**src/rtl/cskip_result_fifo.sv**
```systemverilog
// cskip_result_fifo: result FIFO behind the 16-bit carry-skip adder.
// Captures {cout, sum} for each valid adder result, presents the head
// entry first-word-fall-through over valid/ready, counts carry-out events
// (saturating at 255) and flags results offered while full (sticky).
// Optional build macro: CSKIP_SAT_EN - store an all-ones sum when cout=1
// (saturating unsigned add); cout and ovf_cnt behave the same either way.
module cskip_result_fifo #(
    parameter int WIDTH = 16,
    parameter int DEPTH = 4,
    localparam int AW   = $clog2(DEPTH)
) (
    input  logic             clk,
    input  logic             rst,
    input  logic             in_valid,
    input  logic [WIDTH-1:0] in_sum,
    input  logic             in_cout,
    output logic             in_ready,
    output logic             out_valid,
    output logic [WIDTH:0]   out_data,
    input  logic             out_ready,
    output logic [AW:0]      count,
    output logic [7:0]       ovf_cnt,
    output logic             drop_err
);

    localparam logic [AW:0] FULL_CNT = (AW+1)'(DEPTH);

    logic [WIDTH:0]  mem [DEPTH];
    logic [AW-1:0]   wr_ptr;
    logic [AW-1:0]   rd_ptr;
    logic            push;
    logic            pop;
    logic [WIDTH:0]  wdata;

    // Handshake flags and head entry come straight from registered state.
    always_comb begin
        in_ready  = (count != FULL_CNT);
        out_valid = (count != '0);
        out_data  = mem[rd_ptr];
        push      = in_valid & in_ready;
        pop       = out_valid & out_ready;
    end

    // Entry to store: raw sum, or all-ones sum on carry-out when saturating.
    always_comb begin
        wdata = {in_cout, in_sum};
`ifdef CSKIP_SAT_EN
        if (in_cout) begin
            wdata = {1'b1, {WIDTH{1'b1}}};
        end
`endif
    end

    // Storage array; written only on an accepted push outside reset.
    always_ff @(posedge clk) begin
        if (!rst && push) begin
            mem[wr_ptr] <= wdata;
        end
    end

    // Pointers wrap naturally since DEPTH is a power of two.
    always_ff @(posedge clk) begin
        if (rst) begin
            wr_ptr <= '0;
            rd_ptr <= '0;
        end else begin
            if (push) begin
                wr_ptr <= wr_ptr + 1'b1;
            end
            if (pop) begin
                rd_ptr <= rd_ptr + 1'b1;
            end
        end
    end

    // Occupancy tracks push minus pop; simultaneous push and pop cancel.
    always_ff @(posedge clk) begin
        if (rst) begin
            count <= '0;
        end else begin
            case ({push, pop})
                2'b10:   count <= count + 1'b1;
                2'b01:   count <= count - 1'b1;
                default: count <= count;
            endcase
        end
    end

    // Carry-out event counter (saturating) and sticky drop flag.
    always_ff @(posedge clk) begin
        if (rst) begin
            ovf_cnt  <= '0;
            drop_err <= 1'b0;
        end else begin
            if (push && in_cout && (ovf_cnt != '1)) begin
                ovf_cnt <= ovf_cnt + 1'b1;
            end
            if (in_valid && !in_ready) begin
                drop_err <= 1'b1;
            end
        end
    end

endmodule

```
**config.mk**
```make
export PLATFORM = asap7
export DESIGN_NAME = cskip_result_fifo
export DESIGN_NICKNAME = d
export VERILOG_FILES = /design/src/rtl/cskip_result_fifo.sv
export SDC_FILE = /design/constraint.sdc
export NUM_CORES = 1
export LEC_CHECK = 0
export ABC_AREA = 1
export BUFFER_PORTS_ARGS = -buffer_cell BUFx2_ASAP7_75t_R
export CAP_MARGIN = 25
export CELL_PAD_IN_SITES_DETAIL_PLACEMENT = 1
export CELL_PAD_IN_SITES_GLOBAL_PLACEMENT = 2
export CORE_AREA = 0.8 0.8 12.7 12.9
export CORNER = BC
export DETAILED_ROUTE_END_ITERATION = 6
export DIE_AREA = 0 0 13.5 13.7
export PLACE_DENSITY_LB_ADDON = 0.1
export SLEW_MARGIN = 20
export SYNTH_ARGS = -nofsm -noshare
export SYNTH_HDL_FRONTEND = slang
export SYNTH_SLANG_ARGS = --single-unit
```
**constraint.sdc**
```tcl
# times in ps, capacitances in fF
create_clock -name clk -period 527 [get_ports clk]
set_input_delay 105.4 -clock clk [delete_from_list [all_inputs] [get_ports clk]]
set_output_delay 105.4 -clock clk [all_outputs]
set_load 5 [all_outputs]
```
==> results of run 1 <==
-- state kept, by name (all words and copies together) (netlist names), named ones only --
signal    cells
mem          68
drop_err      1
count         3
wr_ptr        2
ovf_cnt       8
rd_ptr        2
-- worst reg2reg max path: stages (launching register included) --
cell and delay (ps):
DFFHQNx1 54, INVx3 18, AOI21x1 26, AND2x4 27
NAND2x2 51, OA21x2 39
-- placed cells by master (no fill, tap or decap), types with 9 or more instances in the layout --
cell / count
AO21x1: 70
NAND2x1: 101
NOR2x1: 15
OA21x2: 72
DFFHQNx1: 86
BUFx2: 56
OAI21x1: 10
BUFx4: 9
AOI21x1: 10
INVx1: 19
-- cell type report --
cell class / instances / area, um2
well taps: 88 / 2.57
flip-flops and latches: 86 / 25.1
multi-input cells: 306 / 29.8
clock buffers: 16 / 1.63
fillers: 901 / 77.4
inverters: 20 / 0.904
repair buffers: 52 / 3.81
-- cell families after synthesis --
family | count (synthesis) | share of synthesized area
compound gates | 162 | 0.272
xor+xnor | 7 | 0.0194
buf+inv | 43 | 0.0545
flops | 86 | 0.432
simple gates | 137 | 0.221
-- worst paths after layout --
| kind | from | endpoint | cells after the start | slack [ps] |
|---|---|---|---|---|
| setup / recovery | register | out_data[14] | 6 | 119 |
| hold / removal | mem[3][3]$_DFFE_PP_ | mem[3][3]$_DFFE_PP_ | 2 | 45 |
| setup reg to reg | count[2]$_SDFFE_PP0P_ | mem[0][13]$_DFFE_PP_ | 5 | 303 |
| hold reg to reg | mem[3][3]$_DFFE_PP_ | mem[3][3]$_DFFE_PP_ | 2 | 45 |
-- where the power goes --
group          internal [mW]  switching [mW]  total, mW
clock network         0.0701          0.0805      0.151
registers              0.389          0.0592      0.448
logic                  0.194           0.184      0.377
total                  0.653           0.323      0.976
-- per-stage QoR --
stage	setup WS (ps)	utilization	std cells	power, mW	hold slack [ps]
floorplan	268	-	435	0.782	43.3
global placement	171	0.440	552	0.836	44.2
detailed placement	170	0.440	552	0.839	44.2
CTS	117	0.452	568	0.985	44.7
global route	97.8	0.452	568	1.01	45.7
finish	119	0.452	568	0.976	44.6
-- layer usage --
layer  routed length (um)  part of all wire  vias to the layer above  global-route usage
M3                    496              0.48                      124               0.139
M6                      0                 0                        0                   0
M5                     31             0.030                        0              0.0283
M7                      0                 0                        -                   0
M4                     55             0.053                       40              0.0227
M2                    448              0.43                     2027               0.164
M1                      -                 -                     1512                   -
==> impl_metrics.tcl, run 1 <==
set metrics [dict create \
    fmax_ghz 2.45 \
    ctsResizeCount 0 \
    layout_min_cycle_time_ps 408 \
    dp_hpwl_um 659 \
    finalHoldViolCount 0 \
    ant_nets 0 \
    io_pins 52 \
    diodes 0 \
    die-area_um2 185 \
    ys_types 22 \
    drtIter0Drc 67 \
    slowest_delay_ps 86 \
    num_vias 3703 \
    synthCells 435 \
    rsz0062_at_grt "false" \
    synth_area_leaders "DFFHQNx1, NAND2x1, OA21x2" \
    setup_viol 0 \
    yosysWarnings 1 \
    cts_max_level 3 \
    syn_area_um2 58.0 \
    cts_tree "done" \
    row_count 44 \
    cp_top_family "buffers and inverters" \
    drtPass1Iterations 2 \
    wl_mm 1.03 \
    yosysMostFrequentCell "NAND2x1" \
    slowest_stage "INVx1" \
    yosysTopAreaCellShare 0.432 \
    required_ps 422 \
    die_y_um 13.7 \
    worst-path-buf-inv 3 \
    crit_arrival_ps 302 \
    nets 496 \
    crit_fanout 35 \
    drv_slew 0 \
    yosysTopAreaCell "DFFHQNx1" \
    crit_type "register to output pin" \
    p_per_area_nw_per_um2 15300 \
    maxCapViolations 0 \
    cts_buffer_depth 2 \
    worst_path_most_repeated_cell "AO21x1" \
    start_util 0.411 \
    async_flop_share 0 \
    clk_pin_slew_ps 19 \
    end_kind "output pin" \
    crit_chain "BUFx3, INVx1, AO21x1, AO21x1, NAND2x1, BUFx2" \
    core-area_um2 141 \
    insertion_delay_ps 48 \
    globalRouteTotalUtil 0.0724 \
    post_drt_wl_per_cell_um 1.82 \
    power_leakage_nw 39.0 \
    synthToLayoutAreaGrowth_pct 9.90 \
    portBuffers 51 \
    avgSynthCellArea_um2 0.133 \
    tightest_slew_ps 188 \
    clock_sinks 86 \
    die_w_um 13.5 \
    grt_pass1_wl_mm 1.72 \
    cts_buffers 9 \
    yosysSeqAreaShare 0.432 \
    finalCritPeriodShare 0.774 \
    hold_buffers 0 \
    drc 0 \
    peakVddDrop_mv 2.38 \
    cts-root-buf "BUFx4" \
    slew_headroom 0.412 \
    ys_ff_latch 86 \
    status "completed" \
    grt_pass1_vias 3746 \
    grt_max_degree 36 \
    dpl_cell_area_um2 62.1 \
    skew_ps 3.13 \
    hold_class "register to register" \
    cts_setup_buffers 0 \
    ys_top_cells_by_count "NAND2x1, DFFHQNx1, OA21x2, AO21x1, INVx1" \
    drive_above_1_share 0.342 \
    syn-num-nets 456 \
    cp-start-kind "register" \
    final.setup.tns_ps 0 \
    via_per_inst 6.52 \
    place.gp.congestion 0.510 \
    grt_overflow 0 \
    synth_ff_type "DFFHQNx1" \
    fin_area_um2 63.8 \
]
(Power assumes the default switching activity.)
==> run 2: changes to the inputs <==
Settings changed: CORE_AREA 0.8 0.8 12.7 12.9 to 0.8 0.8 13.1 13.3, DIE_AREA 0 0 13.5 13.7 to 0 0 13.9 14.1.
Clock period 527 ps to 410 ps, I/O delays scaled along.
==> impl_metrics.tcl, run 2 (synthesized netlist as in run 1, its figures left out) <==
set metrics [dict create \
    status "completed" \
    tightest_slew_ps 183 \
    portBuffers 51 \
    grt_pass1_vias 3813 \
    fin_util 0.421 \
    globalRouteTotalUtil 0.0714 \
    p_per_area_nw_per_um2 19800 \
    skew_ps 2.87 \
    cts_buffer_depth 2 \
    dp_hpwl_um 661 \
    via_per_inst 6.41 \
    die_y_um 14.1 \
    setup_viol 0 \
    maxCapViolations 0 \
    crit_type "register to output pin" \
    fmax_ghz 3.03 \
    layout_min_cycle_time_ps 330 \
    nets 497 \
    die_w_um 13.9 \
    insertion_delay_ps 48 \
    slew_headroom 0.428 \
    final_common_cell "NAND2x1" \
    start_util 0.381 \
    post_drt_wl_per_cell_um 1.83 \
    place.gp.congestion 0.528 \
    synthToLayoutAreaGrowth_pct 10.5 \
    clk_pin_slew_ps 19 \
    grt_max_degree 36 \
    cts_setup_buffers 0 \
    finalHoldViolCount 0 \
    end_kind "output pin" \
    num_vias 3672 \
    cts_buffers 9 \
    peakVddDrop_mv 2.92 \
    crit_fanout 34 \
    required_ps 328 \
    ant_nets 0 \
    hold_buffers 0 \
    reg_top3 "mem (68), ovf_cnt (8), count (3)" \
    regMostFlops "mem" \
    cts_tree "done" \
    dpl_cell_area_um2 62.3 \
    drtPass1Iterations 2 \
    dp_slack_ps 125 \
    rsz0062_at_grt "false" \
    power_leakage_nw 39.4 \
    final.setup.tns_ps 0 \
    worst_slack_ps 79.6 \
    grt_pass1_wl_mm 1.78 \
    finalCritPeriodShare 0.806 \
    cts-root-buf "BUFx4" \
    drc 0 \
    die-area_um2 196 \
    crit_arrival_ps 248 \
    mostFrequentLayoutCells "NAND2x1, DFFHQNx1, OA21x2" \
    io_pins 52 \
    grt_overflow 0 \
    row_count 46 \
    cp-start-kind "register" \
    cts_max_level 3 \
    wl_mm 1.05 \
    drtIter0Drc 41 \
    fin_area_um2 64.1 \
    core-area_um2 152 \
    clock_sinks 86 \
    diodes 0 \
    ctsResizeCount 0 \
    hold_class "register to register" \
    largest_reg_flops 68 \
    drv_slew 0 \
    drive_above_1_share 0.343 \
]
==> run 2: cell count changes in the layout (fill, tap and decap cells not counted) <==
cell	previous run	this run
BUFx3	1	2
BUFx2	56	53
INVx3	1	3
BUFx12	1	2
==> run 2: where the power goes <==
part / leakage [nW] / internal, mW / switching [mW] / total [mW]
combinational: 25.5 / 0.249 / 0.239 / 0.488
sequential: 12.4 / 0.500 / 0.0742 / 0.574
clock: 1.41 / 0.0998 / 0.109 / 0.208
total: 39.4 / 0.849 / 0.422 / 1.27
==> run 2: critical path: stages (launching register included) <==
cell	delay, ps
DFFHQNx1	41
INVx1	71
AO21x1	37
AO21x1	17
NAND2x1	9
BUFx2	20
==> run 2: stage by stage <==
step                      hold WS [ps]  cells  power [mW]
after detailed placement          44.2    557        1.08
after floorplan                   43.3    435        1.00
after global routing              45.8    573        1.32
after CTS                         44.7    573        1.28
final                             44.6    573        1.27
after global placement            44.2    557        1.08
==> run 2: per-layer routing <==
metal,vias up,global-route usage,wire length [um]
M1,1514,-,-
M2,2000,0.151,455
M3,117,0.143,497
M4,41,0.0232,55
M5,0,0.0322,43
M6,0,0,0
M7,-,0,0
==> run 2: path summary, 6_finish.rpt <==
path                          from             endpoint  slack (ps)  depth (start not counted)
min reg2reg    mem[3][0]$_DFFE_PP_  mem[3][0]$_DFFE_PP_          45                          2
max reg2reg  count[1]$_SDFFE_PP0P_  mem[2][5]$_DFFE_PP_         185                          5
min            mem[3][0]$_DFFE_PP_  mem[3][0]$_DFFE_PP_          45                          2
max                       register          out_data[6]          80                          5
==> run 2: layout make-up <==
type | count | area (um2)
fill | 976 | 88.1
tap | 92 | 2.68
timing repair buffer | 53 | 3.89
multi-input combinational | 306 | 29.8
clock inverter | 2 | 0.146
sequential | 86 | 25.1
clock buffer | 14 | 1.65
inverter | 20 | 0.904
